<file path="config.mk">
export PLATFORM = ihp-sg13g2
export DESIGN_NAME = minimig_autoconfig_master
export DESIGN_NICKNAME = d
export VERILOG_FILES = /design/src/rtl/minimig_autoconfig_master.sv
export SDC_FILE = /design/constraint.sdc
export NUM_CORES = 1
export LEC_CHECK = 0
export BUFFER_PORTS_ARGS = -buffer_cell sg13g2_buf_2
export CORE_MARGIN = 20
export CORE_UTILIZATION = 64
export DETAILED_ROUTE_END_ITERATION = 6
export PLACE_DENSITY = 0.95
export SETUP_SLACK_MARGIN = 0.05
export SKIP_LAST_GASP = 1
export SLEW_MARGIN = 10
export SYNTH_ARGS = -nofsm -noshare
export SYNTH_HDL_FRONTEND = slang
export SYNTH_SLANG_ARGS = --single-unit
</file>
<file path="constraint.sdc">
create_clock -name clk -period 3.79 [get_ports clk]
set_input_delay 0.379 -clock clk [delete_from_list [all_inputs] [get_ports clk]]
set_output_delay 0.379 -clock clk [all_outputs]
set_load 0.005 [all_outputs]
</file>
<file path="src/rtl/minimig_autoconfig_master.sv">
// Host-side AutoConfig enumerator: reads each board's type/flags, places it
// in the ZII RAM / ZII I/O / ZIII window and writes its base or shuts it up.
module minimig_autoconfig_master #(
    parameter int          MAX_BOARDS   = 6,
    parameter int          TIMEOUT      = 255,
    parameter logic [7:0]  Z2_MEM_BASE  = 8'h20,
    parameter logic [7:0]  Z2_MEM_LIMIT = 8'hA0,
    parameter logic [7:0]  Z2_IO_BASE   = 8'hE9,
    parameter logic [7:0]  Z2_IO_LIMIT  = 8'hF0,
    parameter logic [15:0] Z3_BASE      = 16'h4000,
    parameter logic [15:0] Z3_LIMIT     = 16'h8000
) (
    input  logic        clk,
    input  logic        reset_n,
    input  logic        clk7_en,
    input  logic        start,
    output logic        bus_req,
    output logic [7:0]  bus_addr,
    output logic        bus_rd,
    output logic        bus_hwr,
    output logic        bus_lwr,
    output logic [15:0] bus_dout,
    input  logic [15:0] bus_din,
    input  logic        bus_ack,
    output logic        busy,
    output logic        done,
    output logic        error,
    output logic [2:0]  boards_found,
    output logic [7:0]  z2_mem_top,
    output logic [15:0] z3_top
);

    localparam int         TW     = $clog2(TIMEOUT + 1);
    localparam logic [3:0] MAXB   = 4'(MAX_BOARDS);
    localparam logic [7:0] A_Z3   = 8'h22;
    localparam logic [7:0] A_Z2   = 8'h24;
    localparam logic [7:0] A_SHUT = 8'h26;

    typedef enum logic [2:0] {
        S_IDLE,
        S_RD,
        S_EVAL,
        S_WR_BASE,
        S_SHUTUP,
        S_DONE
    } state_t;

    state_t state, state_nx;

    logic [1:0]    rd_idx, rd_idx_nx;
    logic [7:0]    type_q, type_nx;
    logic [7:0]    flags_q, flags_nx;
    logic [3:0]    count, count_nx;
    logic [TW-1:0] tmo, tmo_nx;
    logic [7:0]    io_ptr, io_ptr_nx;
    logic [7:0]    mem_top_nx;
    logic [15:0]   z3_top_nx;
    logic [7:0]    wr_addr, wr_addr_nx;
    logic [15:0]   wr_data, wr_data_nx;
    logic          req_nx, rd_nx, hwr_nx, lwr_nx;
    logic [7:0]    addr_nx;
    logic [15:0]   dout_nx;
    logic          done_nx, error_nx;
    logic [2:0]    found_nx;
    logic [3:0]    nib;

    // ZII allocation, one bit wider than needed so the fit test cannot wrap
    logic [8:0]  z2_size;
    logic [7:0]  z2_ptr, z2_lim;
    logic [9:0]  z2_base, z2_end;
    logic        z2_fit;

    always_comb begin
        z2_size = 9'd128;
        if (type_q[2:0] != 3'd0)
            z2_size = 9'd1 << (type_q[2:0] - 3'd1);
    end

    assign z2_ptr  = type_q[5] ? z2_mem_top : io_ptr;
    assign z2_lim  = type_q[5] ? Z2_MEM_LIMIT : Z2_IO_LIMIT;
    assign z2_base = ({2'b00, z2_ptr} + {1'b0, z2_size} - 10'd1)
                   & ~({1'b0, z2_size} - 10'd1);
    assign z2_end  = z2_base + {1'b0, z2_size};
    assign z2_fit  = z2_end <= {2'b00, z2_lim};

    logic [16:0] z3_size;
    logic [17:0] z3_base, z3_end;
    logic        z3_ok, z3_fit;

    always_comb begin
        case (type_q[2:0])
            3'd0:    z3_size = 17'd256;
            3'd1:    z3_size = 17'd512;
            3'd2:    z3_size = 17'd1024;
            default: z3_size = 17'd0;
        endcase
    end

    assign z3_ok   = !flags_q[5] && (type_q[2:0] <= 3'd2);
    assign z3_base = ({2'b00, z3_top} + {1'b0, z3_size} - 18'd1)
                   & ~({1'b0, z3_size} - 18'd1);
    assign z3_end  = z3_base + {1'b0, z3_size};
    assign z3_fit  = z3_end <= {2'b00, Z3_LIMIT};

    assign nib  = bus_din[15:12];
    assign busy = (state != S_IDLE) && (state != S_DONE);

    logic unused_bits;
    assign unused_bits = ^{bus_din[11:0], type_q[4:3], flags_q[7:6],
                           flags_q[4:0], z2_base[9:8], z3_base[17:16]};

    always_comb begin
        state_nx   = state;
        rd_idx_nx  = rd_idx;
        type_nx    = type_q;
        flags_nx   = flags_q;
        count_nx   = count;
        tmo_nx     = tmo;
        io_ptr_nx  = io_ptr;
        mem_top_nx = z2_mem_top;
        z3_top_nx  = z3_top;
        wr_addr_nx = wr_addr;
        wr_data_nx = wr_data;
        req_nx     = bus_req;
        rd_nx      = bus_rd;
        hwr_nx     = bus_hwr;
        lwr_nx     = bus_lwr;
        addr_nx    = bus_addr;
        dout_nx    = bus_dout;
        done_nx    = done;
        error_nx   = error;
        found_nx   = boards_found;

        if (clk7_en) begin
            case (state)
                S_IDLE, S_DONE: begin
                    if (start) begin
                        done_nx    = 1'b0;
                        error_nx   = 1'b0;
                        found_nx   = 3'd0;
                        mem_top_nx = Z2_MEM_BASE;
                        io_ptr_nx  = Z2_IO_BASE;
                        z3_top_nx  = Z3_BASE;
                        count_nx   = 4'd0;
                        rd_idx_nx  = 2'd0;
                        state_nx   = S_RD;
                    end
                end
                S_RD, S_WR_BASE, S_SHUTUP: begin
                    if (!bus_req) begin
                        req_nx = 1'b1;
                        tmo_nx = TW'(TIMEOUT);
                        if (state == S_RD) begin
                            rd_nx   = 1'b1;
                            addr_nx = {5'd0, rd_idx[1], 1'b0, rd_idx[0]};
                        end else begin
                            hwr_nx  = 1'b1;
                            lwr_nx  = 1'b1;
                            addr_nx = (state == S_SHUTUP) ? A_SHUT : wr_addr;
                            dout_nx = (state == S_SHUTUP) ? 16'h0000 : wr_data;
                        end
                    end else if (bus_ack) begin
                        req_nx  = 1'b0;
                        rd_nx   = 1'b0;
                        hwr_nx  = 1'b0;
                        lwr_nx  = 1'b0;
                        addr_nx = 8'h00;
                        dout_nx = 16'h0000;
                        if (state == S_RD) begin
                            case (rd_idx)
                                2'd0:    type_nx[7:4]  = nib;
                                2'd1:    type_nx[3:0]  = nib;
                                2'd2:    flags_nx[7:4] = ~nib;
                                default: flags_nx[3:0] = ~nib;
                            endcase
                            rd_idx_nx = rd_idx + 2'd1;
                            if (rd_idx == 2'd3)
                                state_nx = S_EVAL;
                        end else begin
                            count_nx  = count + 4'd1;
                            rd_idx_nx = 2'd0;
                            if (count_nx == MAXB) begin
                                state_nx = S_DONE;
                                done_nx  = 1'b1;
                            end else begin
                                state_nx = S_RD;
                            end
                        end
                    end else if (tmo == TW'(1)) begin
                        req_nx   = 1'b0;
                        rd_nx    = 1'b0;
                        hwr_nx   = 1'b0;
                        lwr_nx   = 1'b0;
                        addr_nx  = 8'h00;
                        dout_nx  = 16'h0000;
                        state_nx = S_DONE;
                        done_nx  = 1'b1;
                        error_nx = 1'b1;
                    end else begin
                        tmo_nx = tmo - TW'(1);
                    end
                end
                S_EVAL: begin
                    if (type_q[7:6] == 2'b11 && z2_fit) begin
                        state_nx   = S_WR_BASE;
                        wr_addr_nx = A_Z2;
                        wr_data_nx = {z2_base[7:0], z2_base[7:0]};
                        if (type_q[5])
                            mem_top_nx = z2_end[7:0];
                        else
                            io_ptr_nx = z2_end[7:0];
                        if (boards_found != 3'd7)
                            found_nx = boards_found + 3'd1;
                    end else if (type_q[7:6] == 2'b10 && z3_ok && z3_fit) begin
                        state_nx   = S_WR_BASE;
                        wr_addr_nx = A_Z3;
                        wr_data_nx = z3_base[15:0];
                        z3_top_nx  = z3_end[15:0];
                        if (boards_found != 3'd7)
                            found_nx = boards_found + 3'd1;
                    end else if (type_q[7]) begin
                        state_nx = S_SHUTUP;
                    end else begin
                        state_nx = S_DONE;
                        done_nx  = 1'b1;
                    end
                end
                default: state_nx = S_IDLE;
            endcase
        end
    end

    always_ff @(posedge clk or negedge reset_n) begin
        if (!reset_n) begin
            state        <= S_IDLE;
            rd_idx       <= 2'd0;
            type_q       <= 8'h00;
            flags_q      <= 8'h00;
            count        <= 4'd0;
            tmo          <= '0;
            io_ptr       <= Z2_IO_BASE;
            z2_mem_top   <= Z2_MEM_BASE;
            z3_top       <= Z3_BASE;
            wr_addr      <= 8'h00;
            wr_data      <= 16'h0000;
            bus_req      <= 1'b0;
            bus_rd       <= 1'b0;
            bus_hwr      <= 1'b0;
            bus_lwr      <= 1'b0;
            bus_addr     <= 8'h00;
            bus_dout     <= 16'h0000;
            done         <= 1'b0;
            error        <= 1'b0;
            boards_found <= 3'd0;
        end else begin
            state        <= state_nx;
            rd_idx       <= rd_idx_nx;
            type_q       <= type_nx;
            flags_q      <= flags_nx;
            count        <= count_nx;
            tmo          <= tmo_nx;
            io_ptr       <= io_ptr_nx;
            z2_mem_top   <= mem_top_nx;
            z3_top       <= z3_top_nx;
            wr_addr      <= wr_addr_nx;
            wr_data      <= wr_data_nx;
            bus_req      <= req_nx;
            bus_rd       <= rd_nx;
            bus_hwr      <= hwr_nx;
            bus_lwr      <= lwr_nx;
            bus_addr     <= addr_nx;
            bus_dout     <= dout_nx;
            done         <= done_nx;
            error        <= error_nx;
            boards_found <= found_nx;
        end
    end

endmodule

</file>
# [Word-level counts from Yosys, hierarchy flattened]
# Index checks and enable logic that the tools add are counted.
[word_totals] regBits=114 input_bits=21 wordCells=197
[classes] addsub=13 magnitude_cmp=3 n_eq_ne=38 shift=1 mux=81 bitwise_logic=5 reduce_logical=36
[ops] cell="16-bit 2-to-1 mux" n=10
[ops] cell="8-bit 2-to-1 mux" n=17
[ops] cell="3-bit 2-to-1 mux" n=13
[ops] cell="11-bit one-hot mux with 3 select lines" n=1
[ops] cell="2-bit != test, second input constant" n=16
[ops] cell="16-bit one-hot mux with 2 select lines" n=1
[ops] cell="8-bit one-hot mux with 2 select lines" n=2
[ops] cell="6-bit AND reduction" n=5
[ops] cell="5-bit AND reduction" n=5
[ops] cell="1-bit 2-to-1 mux" n=21
[ops] cell="16-bit by 17-bit adder with 18-bit output" n=1
[ops] cell="18-bit by 17-bit adder with 18-bit output" n=1
[ops] cell="18-bit AND" n=1
[ops] cell="18-bit by 16-bit <= comparator with 1-bit output, second input constant" n=1
[ops] cell="3-bit != test, second input constant" n=6
[ops] cell="18-bit NOT" n=1
[ops] cell="17-bit by 1-bit subtractor with 18-bit output, second input constant" n=1
[ops] cell="18-bit by 1-bit subtractor with 18-bit output, second input constant" n=1
[ops] cell="4-bit 2-to-1 mux" n=4
[ops] cell="4-bit AND reduction" n=4
[ops] cell="10-bit by 9-bit adder with 10-bit output" n=1
[ops] cell="8-bit by 9-bit adder with 10-bit output" n=1
[ops] cell="10-bit AND" n=1
[ops] cell="10-bit by 8-bit <= comparator with 1-bit output" n=1
[ops] cell="40 further kinds" n=61

# [Logic depth before layout (Yosys ltp)]
# Gate-level depths: netlist of the first run.
[depth] ltp_word=11 ltp_mapped=22 ltp_nobuf=13

# [Worst setup path before layout of the first run]
# Ideal clock, no wire load.
[synth_timing] kind="reg-to-reg" from="register type_q[5]" to="register wr_addr[1]" setup_time_ns=0.122 arrival_time_ns=2.449 t_required_ns=3.668 setup_slack_ns=1.218 path_stages_with_launch=21 n_path_buf=7 cell_sequence="dfrbpq_1 > mux2_1 > buf_4 > xor2_1 > buf_2 > o21ai_1 > nand3_1 > a221oi_1 > and4_1 > buf_8 > a21oi_1 > o21ai_1 > nand2_1 > a221oi_1 > buf_4 > or3_1 > buf_4 > and2_1 > buf_4 > buf_16 > mux2_1"
[synth_between] elab_chain_len=9 elab_cells_between_ends=11 cone_classes="add/sub (3); order compare (1); mux (3); bitwise (1); reduce/logical (3)"
[synth_lines] element="from (decl)" line="51" rtl="logic [7:0] type_q, type_nx;"
[synth_lines] element="from (signal assigned)" line="258" rtl="type_q <= type_nx;"
[synth_lines] element="8-bit 2-to-1 mux" line="79" rtl="assign z2_ptr = type_q[5] ? z2_mem_top : io_ptr;"
[synth_lines] element="8-bit by 9-bit adder with 10-bit output" line="81" rtl="assign z2_base = ({2'b00, z2_ptr} + {1'b0, z2_size} - 10'd1)"
[synth_lines] element="10-bit by 1-bit subtractor with 10-bit output" line="81"
[synth_lines] element="10-bit AND" line="82" rtl="& ~({1'b0, z2_size} - 10'd1);"
[synth_lines] element="10-bit by 9-bit adder with 10-bit output" line="83" rtl="assign z2_end = z2_base + {1'b0, z2_size};"
[synth_lines] element="10-bit by 8-bit <= comparator with 1-bit output (*)" line="84" rtl="assign z2_fit = z2_end <= {2'b00, z2_lim};"
[synth_lines] element="1-bit logical AND (*)" line="204" rtl="if (type_q[7:6] == 2'b11 && z2_fit) begin"
[synth_lines] element="2-bit nonzero test (no line)"
[synth_lines] element="3-bit AND reduction (no line)"
[synth_lines] element="to (signal assigned)" line="265" rtl="wr_addr <= wr_addr_nx;"
[synth_lines] element="to (decl)" line="58" rtl="logic [7:0] wr_addr, wr_addr_nx;"
# Mark *: on every way between the ends. The rest lies on a longest branch, timed or not.
# A chain may end at the register's enable or synchronous reset.

# [Final worst setup path of the first run]
[layout_timing] from="register type_q[0]" to="register z2_mem_top[3]"
[layout_between] elab_chain_len=11 elab_cells_between_ends=17 cone_classes="add/sub (5); order compare (1); eq/ne (1); shift (1); mux (4); bitwise (2); reduce/logical (3)"
[layout_lines] element="3-bit by 1-bit subtractor with 3-bit output" line="76" rtl="z2_size = 9'd1 << (type_q[2:0] - 3'd1);"
[layout_lines] element="1-bit by 3-bit left shift with 9-bit output" line="76"
[layout_lines] element="9-bit 2-to-1 mux (*)" line="75" rtl="if (type_q[2:0] != 3'd0)"
[layout_lines] element="8-bit by 9-bit adder with 10-bit output / 9-bit by 1-bit subtractor with 10-bit output (equally long branches)" line="81, 82"
[layout_lines] element="10-bit by 1-bit subtractor with 10-bit output / 10-bit NOT (equally long branches)" line="81, 82"
[layout_lines] element="10-bit AND" line="82"
[layout_lines] element="10-bit by 9-bit adder with 10-bit output (*)" line="83"
[layout_lines] element="10-bit by 8-bit <= comparator with 1-bit output" line="84"
[layout_lines] element="1-bit logical AND" line="204"
[layout_lines] element="2-bit != test (no line)"
[layout_lines] element="5-bit AND reduction (no line)"
[layout_lines] element="to (signal assigned)" line="263" rtl="z2_mem_top <= mem_top_nx;"
[layout_lines] element="to (decl)" line="29" rtl="output logic [7:0] z2_mem_top,"
# Mark *: on every way between the ends. The rest lies on a longest branch, timed or not. The select of a mux whose other input is x is not followed.

==> impl_metrics.py, run 1 <==
metrics = {
    "yosys": {
        "synth.distinct_cells": 34,
        "yosys_warnings": 1,
        "synth_top_area_share_pct": 40.6,
        "ys_seq_area_share_pct": 40.6,
        "synth_area_um2": 11500,
        "yosys.area.top_type": "dfrbpq_1",
        "synthCells": 798,
        "synthTopCellsByArea": "dfrbpq_1 (41%), o21ai_1 (8.3%), mux2_1 (5.4%)",
        "ys_ff_latch": 95,
        "syn_area_per_cell_um2": 14.4,
    },
    "global_routing": {
        "grt_pass1_wl_mm": 35.9,
        "grt_max_degree": 17,
        "antenna_found_initial": 0,
        "grt_pass1_vias": 5648,
        "grt_use_metal4_pct": 0.312,
        "top_usage_layer": "Metal2",
        "grt_use_metal2_pct": 26.2,
        "grt_use_total_pct": 9.99,
        "grtUsagemetal3_pct": 14.8,
        "overflow": 0,
    },
    "route": {
        "wl_metal2_mm": 11.4,
        "wl_metal4_mm": 1.67,
        "ant_nets": 0,
        "drcViolationCount": 0,
        "routed_wl_mm": 22.7,
        "first_pass_iters": 4,
        "drt_iter0_drc": 479,
        "viasPerCell": 6.99,
        "wl_metal3_mm": 9.57,
        "vias": 5996,
        "wl_per_cell_um": 26.4,
    },
    "placed_design": {
        "detailed_place_hpwl_mm": 17.9,
        "portBuffers": 54,
        "place_area_um2": 11700,
        "dp_slack_ns": 0.589,
        "gp_congestion": 0.536,
    },
    "floorplan": {
        "num_tap_cells": 0,
        "fp.dieW_um": 174,
        "placementRows": 34,
        "ios": 79,
        "die_area_um2": 30200,
        "coreArea_um2": 17100,
        "die_h_um": 174,
        "start_util_pct": 66.9,
    },
    "setup_path": {
        "cp_max_fo": 8,
        "criticalPathCategory": "reg -> reg",
        "cp_cell_sequence": "buf_1 -> buf_1 -> nor2b_1 -> and2_1 -> a22oi_1 -> and3_1 -> xor2_1 -> mux2_1 -> nand4_1 -> nand4_1 -> o21ai_1 -> a221oi_1 -> buf_1 -> or2_1 -> nand3_1 -> o21ai_1",
        "crit_slowest_cell": "nand3_1",
        "cpPeakStageDelay_ns": 0.39,
        "crit_top_cell": "buf_1",
        "worst_setup_path_start_kind": "register",
        "cp-end-kind": "register",
        "worstPathArrival_ns": 3.47,
        "crit_required_ns": 3.97,
    },
    "pwr": {
        "finalPower_uw": 3680,
        "power.leakage_uw": 0.385,
        "vdd.ir_drop.worst_mv": 6.61,
        "powerDensity_nw_per_um2": 303,
    },
    "job": {
        "maxCapViolations": 0,
    },
    "worst_hold_path": {
        "hold_path_class": "in -> reg",
    },
    "sta": {
        "fanout_violations": 1,
        "max_freq_mhz": 304,
        "finClkSkew_ns": 0.00582,
        "final.setup.tns_ns": 0,
        "fin_crit_sh_pct": 86.9,
        "setup_viol": 0,
        "worst_pin_slew_ns": 0.483,
        "hold_viol": 0,
        "rsz0062_at_grt": "no",
        "maxSlewHeadroom_pct": 80.7,
        "setup_slack_ns": 0.497,
        "min_period_ns": 3.29,
        "timing.hold.ws_ns": 0.195,
        "drv_slew": 0,
    },
    "clocking": {
        "root_buffer": "buf_4",
        "clockBufferDepth": 2,
        "clkSinkCount": 95,
        "cts_setup_buffers": 0,
        "cts_hold_buffers": 0,
        "clkTransAtPathRegs_ns": 0.03,
        "h-tree-depth": 4,
        "numCtsBuffers": 17,
        "clk_latency_ns": 0.33,
        "cts_tree": "done",
        "cts-resized-gates": 0,
    },
    "finish": {
        "area_delta_synth_final_pct": 5.63,
        "drive_gt1_share_pct": 8.74,
        "nets": 880,
        "stdcell_area_um2": 12100,
        "diodes": 0,
    },
    "status": {
        "status": "finished with violations",
        "violations": "fanout limit",
    },
}
## synth_stat cells, drive strengths merged
library cell  instances
or3                   7
nor3                 26
inv                  57
nand2b               24
tielo                 1
a22oi                29
mux2                 34
and4                  2
nand3                31
xnor2                17
o21ai               105
nor4                 11
a221oi               11
nand2                68
nor2                 45
and2                 25
xor2                 10
nand4                 8
or2                  18
dfrbpq               95
nand3b               10
a21o                 26
or4                   1
nor2b                 9
a21oi                40
buf                  76
and3                 12
## report_power, final
part,switching (uW),internal (uW),total [uW]
Sequential,130,1650,1780
Combinational,809,523,1330
Clock,241,319,560
Total,1180,2490,3680
## registers in the layout, indices dropped and copies added, names as in the netlist
register	cells
bus_req	1
bus_rd	1
wr_addr	3
error	1
rd_idx	2
done	1
bus_dout	16
type_q	6
tmo	8
io_ptr	8
boards_found	3
wr_data	16
bus_lwr	1
state	3
z2_mem_top	8
flags_q	1
z3_top	8
bus_addr	4
count	4
## final cells by class
type                            instances  area, um2
Timing Repair Buffer                  107        875
Sequential cell                        95       4650
Clock buffer                           17        392
Multi-Input combinational cell        569       5790
Clock inverter                          1       5.44
Fill cell                             798       5030
Tie cell                               12       87.1
Inverter                               57        310
## placed cells by master (no fill, tap or decap)
cell type,instances
xor2_1,10
nor2b_1,9
buf_4,1
and3_1,12
nand3b_1,10
a21oi_1,40
or2_1,18
a221oi_1,11
buf_2,54
mux2_1,34
xnor2_1,17
buf_1,53
inv_1,58
nand3_1,31
nand2_2,1
and2_1,25
a21o_1,26
nand4_1,8
nand2b_1,24
and4_1,2
or3_1,7
nand2_1,67
or4_1,1
dfrbpq_1,95
o21ai_1,105
buf_8,16
nor3_2,1
tielo,12
nor3_1,25
nor2_1,43
nor4_1,11
nor2_2,2
a22oi_1,29
## final timing paths
path / from / to / slack [ns] / cells past startpoint
worst min-delay path: bus_din[13] / flags_q[5] / 0.20 / 2
max in group asynchronous: reset_n / wr_data[15] / 2.63 / 5
min in group asynchronous: reset_n / bus_lwr / 0.42 / 2
worst max-delay path: type_q[0] / z2_mem_top[3] / 0.50 / 16
worst min register to register: done / done / 0.29 / 2
worst max register to register: type_q[0] / z2_mem_top[3] / 0.50 / 16
## cell families after synthesis
group | share of synthesized area [%]
AND/OR/NAND/NOR | 23.2
AO/OA/AOI/OAI | 18.5
buffers and inverters | 8.86
flip-flops | 40.6
multiplexers | 5.38
XOR/XNOR | 3.42
other | 0.0633
## metrics by stage
stage	utilization [%]	std cells
5_1_grt	70.7	858
4_1_cts	70.7	858
6_report	70.7	858
3_3_place_gp	68.3	840
2_1_floorplan	-	809
3_5_place_dp	68.3	840
## worst max-delay path, delay by kind of cell (launching register included)
family	cells	cell delay, ns
AND/OR/NAND/NOR	7	1.31
buffers and inverters	3	0.55
AO/OA/AOI/OAI	4	0.54
XOR/XNOR	1	0.30
flip-flops	1	0.26
multiplexers	1	0.19
## routing by layer
layer	part of all wire, %	up-vias
Metal1	-	2917
Metal4	7.3	6
Metal5	0.24	-
Metal3	42	305
Metal2	50	2768
Power figures use the tool's default switching activity.
==> inputs of run 2 (changes only) <==
CELL_PAD_IN_SITES_DETAIL_PLACEMENT = 0   (was default)
CELL_PAD_IN_SITES_GLOBAL_PLACEMENT = 2   (was default)
CORE_UTILIZATION = 30   (was 64)
PLACE_DENSITY = 0.78   (was 0.95)
==> run 2 against run 1 <==
The run still ends with fanout limit unresolved; sequential power about the same; cell count up 0.47%; wire length up 8.4%; power up 9.8%; worst setup slack better by 0.027 ns; first-iteration DRC count down 50%; sequential share of layout area down 1.2 points; flip-flop and latch count unchanged; clock skew up 0.0091 ns.
==> impl_metrics.py, run 2 (synthesis gave the netlist of run 1 again) <==
metrics = {
    "setup_path": {
        "cp-end-kind": "register",
        "cp_max_fo": 8,
        "worst_setup_path_start_kind": "register",
        "crit_required_ns": 3.95,
        "r2r_cells": 15,
        "worstPathArrival_ns": 3.43,
        "criticalPathCategory": "reg -> reg",
    },
    "sta": {
        "worst_pin_slew_ns": 0.515,
        "drv_slew": 0,
        "finClkSkew_ns": 0.0149,
        "max_freq_mhz": 306,
        "maxSlewHeadroom_pct": 79.4,
        "fin_crit_sh_pct": 86.2,
        "hold_viol": 0,
        "rsz0062_at_grt": "no",
        "min_period_ns": 3.27,
        "fanout_violations": 1,
        "setup_viol": 0,
        "final.setup.tns_ns": 0,
    },
    "pwr": {
        "p_sw_share_pct": 30.3,
        "p_comb_share_pct": 32.7,
        "pwr-share-seq_pct": 44.3,
        "power.leakage_uw": 1.62,
        "finalPower_uw": 4040,
        "powerDensity_nw_per_um2": 323,
        "p_int_uw": 2810,
        "vdd.ir_drop.worst_mv": 3.74,
        "clkPwrFrac_pct": 23.0,
        "netSwitchingPower_uw": 1220,
    },
    "route": {
        "routed_wl_mm": 24.6,
        "drt_iter0_drc": 238,
        "ant_nets": 0,
        "viasPerCell": 6.43,
        "wl_per_cell_um": 28.5,
        "first_pass_iters": 7,
        "vias": 5541,
        "drcViolationCount": 0,
    },
    "clocking": {
        "cts_tree": "done",
        "root_buffer": "buf_8",
        "cts_hold_buffers": 0,
        "clk_latency_ns": 0.30,
        "clkTransAtPathRegs_ns": 0.03,
        "clkSinkCount": 95,
        "h-tree-depth": 4,
        "clockBufferDepth": 2,
        "cts-resized-gates": 0,
        "cts_setup_buffers": 0,
        "numCtsBuffers": 17,
    },
    "finish": {
        "stdcell_area_um2": 12500,
        "final_common_cell": "o21ai_1",
        "area_delta_synth_final_pct": 9.02,
        "final_cell_mix": "o21ai_1 (105), dfrbpq_1 (95), nand2_1 (67)",
        "final_util_pct": 33.2,
        "reg_top3": "bus_dout (16), wr_data (16)",
        "diodes": 0,
        "fillers": 2527,
        "final_cells": 862,
        "nets": 884,
        "drive_gt1_share_pct": 8.82,
    },
    "floorplan": {
        "coreArea_um2": 37700,
        "placementRows": 51,
        "num_tap_cells": 0,
        "fp.dieW_um": 236,
        "start_util_pct": 30.5,
        "ios": 79,
        "die_area_um2": 55500,
        "die_h_um": 236,
    },
    "global_routing": {
        "grt_use_metal2_pct": 14.1,
        "overflow": 0,
        "grt_max_degree": 17,
        "grt_use_metal4_pct": 0.0475,
        "grt_use_total_pct": 5.97,
        "grt_pass1_wl_mm": 38.1,
        "grtUsagemetal3_pct": 10.2,
        "antenna_found_initial": 0,
        "grt_pass1_vias": 5682,
        "top_usage_layer": "Metal2",
    },
    "placed_design": {
        "dp_cells": 844,
        "place_area_um2": 11800,
        "gp_congestion": 0.489,
        "portBuffers": 54,
        "detailed_place_hpwl_mm": 19.8,
    },
    "worst_hold_path": {
        "hold_path_class": "in -> reg",
        "whs_path_depth": 2,
    },
    "status": {
        "status": "finished with violations",
        "violations": "fanout limit",
    },
    "job": {
        "maxCapViolations": 0,
    },
}
-- run 2: cell count changes in the layout (fill, tap and decap cells not counted), sizes merged --
cell,delta
buf,+4
-- run 2: power by group through the flow --
stage / Clock [uW] / Combinational, uW / Sequential (uW)
global placement: 0 / 1330 / 1800
floorplan: 0 / 1030 / 1740
detailed placement: 0 / 1320 / 1800
CTS: 944 / 1330 / 1790
global route: 986 / 1490 / 1810
finish: 928 / 1320 / 1790
-- run 2: per-stage QoR --
stage | worst slack [ns] | hold slack [ns]
CTS | 0.493 | 0.270
finish | 0.525 | 0.270
global placement | 0.526 | 0.274
global route | 0.193 | 0.268
detailed placement | 0.498 | 0.279
floorplan | 1.22 | 0.262
-- run 2: per-layer routing --
layer / vias to the layer above / wire (um)
Metal1: 2913 / -
Metal2: 2539 / 12600
Metal3: 89 / 11500
Metal4: 0 / 470
Metal5: - / 0
-- run 2: worst paths after layout --
check | slack, ns | endpoint | from
setup / recovery | 0.52 | z2_mem_top[0] | type_q[0]
hold / removal | 0.27 | flags_q[5] | bus_din[13]
setup reg to reg | 0.52 | z2_mem_top[0] | type_q[0]
hold reg to reg | 0.28 | wr_addr[5] | wr_addr[5]
max in group asynchronous | 2.56 | z3_top[15] | reset_n
min in group asynchronous | 0.30 | wr_data[10] | reset_n
-- run 2: final cells by class --
class,instances,area (um2),share of cell area (%)
repair buffers,111,905,7.24
flip-flops and latches,95,4650,37.2
clock inverters,1,5.44,0.0435
multi-input cells,569,5790,46.3
clock buffers,17,749,5.99
tie cells,12,87.1,0.696
inverters,57,310,2.48
-- run 2: critical path, cell delays in order (launching register included) --
cell      delay (ns)
dfrbpq_1        0.23
buf_1           0.19
nor2b_1         0.23
and2_1          0.21
o21ai_1         0.16
and3_1          0.22
a221oi_1        0.33
o21ai_1         0.14
and3_1          0.14
o21ai_1         0.06
nand2_1         0.15
a221oi_1        0.24
buf_1           0.20
or2_1           0.13
nand3_1         0.32
o21ai_1         0.17
==> inputs of run 3 (changes only) <==
ABC_CLOCK_PERIOD_IN_PS = 3790   (was default)
CELL_PAD_IN_SITES_DETAIL_PLACEMENT = 1   (was 0)
CELL_PAD_IN_SITES_GLOBAL_PLACEMENT = 1   (was 2)
PLACE_DENSITY = 0.68   (was 0.78)
RECOVER_POWER = 100   (was default)
==> run 3 against run 2 <==
The run still ends with fanout limit unresolved; final area down 0.74%; die area stayed put; flip-flop and latch count unchanged; power is 0.13% higher; worst setup slack lost 0.11 ns; non-clock buffer count did not move; via count up 2.1%; core utilization shrank 0.25 points; sequential power about the same; wire length increased by 5.7%; critical path depth unchanged; critical endpoint is now wr_data[9]; largest cell class unchanged; highest routed layer is now Metal5.
==> impl_metrics.py, run 3 (synthesis gave the netlist of run 1 again) <==
metrics = {
    "floorplan": {
        "fp.dieW_um": 236,
        "num_tap_cells": 0,
        "die_area_um2": 55500,
        "die_h_um": 236,
        "coreArea_um2": 37700,
        "placementRows": 51,
        "ios": 79,
        "start_util_pct": 30.5,
    },
    "placed_design": {
        "detailed_place_hpwl_mm": 21.1,
        "dp_cells": 844,
        "portBuffers": 54,
        "dp_slack_ns": 0.448,
        "gp_congestion": 0.491,
    },
    "sta": {
        "final.setup.tns_ns": 0,
        "worst_pin_slew_ns": 0.373,
        "drv_slew": 0,
        "setup_viol": 0,
        "setup_slack_ns": 0.410,
        "maxSlewHeadroom_pct": 85.1,
        "fanout_violations": 1,
        "fin_crit_sh_pct": 89.2,
        "max_freq_mhz": 296,
        "hold_viol": 0,
        "rsz0062_at_grt": "no",
        "timing.hold.ws_ns": 0.238,
        "min_period_ns": 3.38,
        "finClkSkew_ns": 0.0110,
    },
    "global_routing": {
        "overflow": 0,
        "grt_max_degree": 17,
        "grt_use_total_pct": 6.38,
        "antenna_found_initial": 0,
        "grt_pass1_vias": 5988,
        "grt_pass1_wl_mm": 40.8,
    },
    "pwr": {
        "finalPower_uw": 4040,
        "vdd.ir_drop.worst_mv": 21.5,
        "power.leakage_uw": 1.55,
        "powerDensity_nw_per_um2": 326,
    },
    "route": {
        "drcViolationCount": 0,
        "viasPerCell": 6.56,
        "drt_iter0_drc": 181,
        "ant_nets": 0,
        "first_pass_iters": 4,
        "vias": 5657,
        "routed_wl_mm": 26.0,
        "wl_per_cell_um": 30.1,
    },
    "clocking": {
        "clkTransAtPathRegs_ns": 0.03,
        "cts_hold_buffers": 0,
        "clkSinkCount": 95,
        "clockBufferDepth": 2,
        "numCtsBuffers": 17,
        "cts_setup_buffers": 0,
        "cts_tree": "done",
        "root_buffer": "buf_8",
        "h-tree-depth": 4,
        "cts-resized-gates": 0,
        "clk_latency_ns": 0.30,
    },
    "finish": {
        "reg_top3": "bus_dout (16), wr_data (16)",
        "final_common_cell": "o21ai_1",
        "seqCellArea_um2": 4650,
        "multi_input_area_um2": 5790,
        "nets": 884,
        "final_cells": 862,
        "area_delta_synth_final_pct": 8.21,
        "final_cell_mix": "o21ai_1 (105), buf_1 (103), dfrbpq_1 (95)",
        "fillers": 2768,
        "drive_gt1_share_pct": 3.13,
        "diodes": 0,
    },
    "setup_path": {
        "worstPathArrival_ns": 3.53,
        "critPathLaunch": "type_q[1]",
        "r2r-start": "type_q[1]",
        "cp_max_fo": 8,
        "cp_cell_sequence": "buf_1 -> nor2b_1 -> and2_1 -> o21ai_1 -> nand3_1 -> a221oi_1 -> and4_1 -> a21oi_1 -> o21ai_1 -> nand2_1 -> a221oi_1 -> or3_1 -> buf_1 -> nand2_1 -> a221oi_1",
        "criticalPathCategory": "reg -> reg",
        "crit_required_ns": 3.94,
        "cp-end-kind": "register",
        "cpPeakStageDelay_ns": 0.37,
        "crit_slowest_cell": "a221oi_1",
        "crit_top_cell": "a221oi_1",
        "worst_setup_path_start_kind": "register",
    },
    "status": {
        "status": "finished with violations",
        "violations": "fanout limit",
    },
    "worst_hold_path": {
        "hold_path_class": "in -> reg",
        "hold_path_startpoint": "bus_din[13]",
    },
    "job": {
        "maxCapViolations": 0,
    },
}
run 3: path summary, 6_finish.rpt:
| check | endpoint | slack, ns | cells after the start |
|---|---|---|---|
| max in group asynchronous | state[1] | 2.35 | 5 |
| hold / removal | flags_q[5] | 0.24 | 2 |
| setup / recovery | wr_data[9] | 0.41 | 15 |
| hold reg to reg | io_ptr[6] | 0.28 | 2 |
| min in group asynchronous | z2_mem_top[0] | 0.41 | 1 |
| setup reg to reg | wr_data[9] | 0.41 | 15 |
run 3: report_power, final:
part | internal [uW] | switching [uW]
Clock | 632 | 300
Combinational | 507 | 808
Sequential | 1650 | 138
Total | 2790 | 1250
run 3: through the flow:
stage               area [um2]  utilization, %
global placement         11800            31.2
finish                   12400            33.0
global route             12400            33.0
floorplan                11600               -
CTS                      12500            33.2
detailed placement       11800            31.2
run 3: final cells by class:
type                            count  area share, %
Clock inverter                      1         0.0439
Sequential cell                    95           37.5
Clock buffer                       17           6.04
Inverter                           57           2.50
Tie cell                           12          0.702
Multi-Input combinational cell    569           46.6
Timing Repair Buffer              111           6.61
run 3: layer usage:
metal / up-vias / track usage [%] / routed length (um)
Metal2: 2657 / 16.1 / 13900
Metal4: 2 / 0 / 722
Metal1: 2925 / - / -
Metal3: 73 / 10.0 / 11400
Metal5: - / 0 / 29
run 3: worst max-delay path: cells and delay by family (launching register included):
family | cells | cell delay [ns]
AO/OA/AOI/OAI | 6 | 1.22
flip-flops | 1 | 0.26
AND/OR/NAND/NOR | 7 | 1.39
buffers and inverters | 2 | 0.39
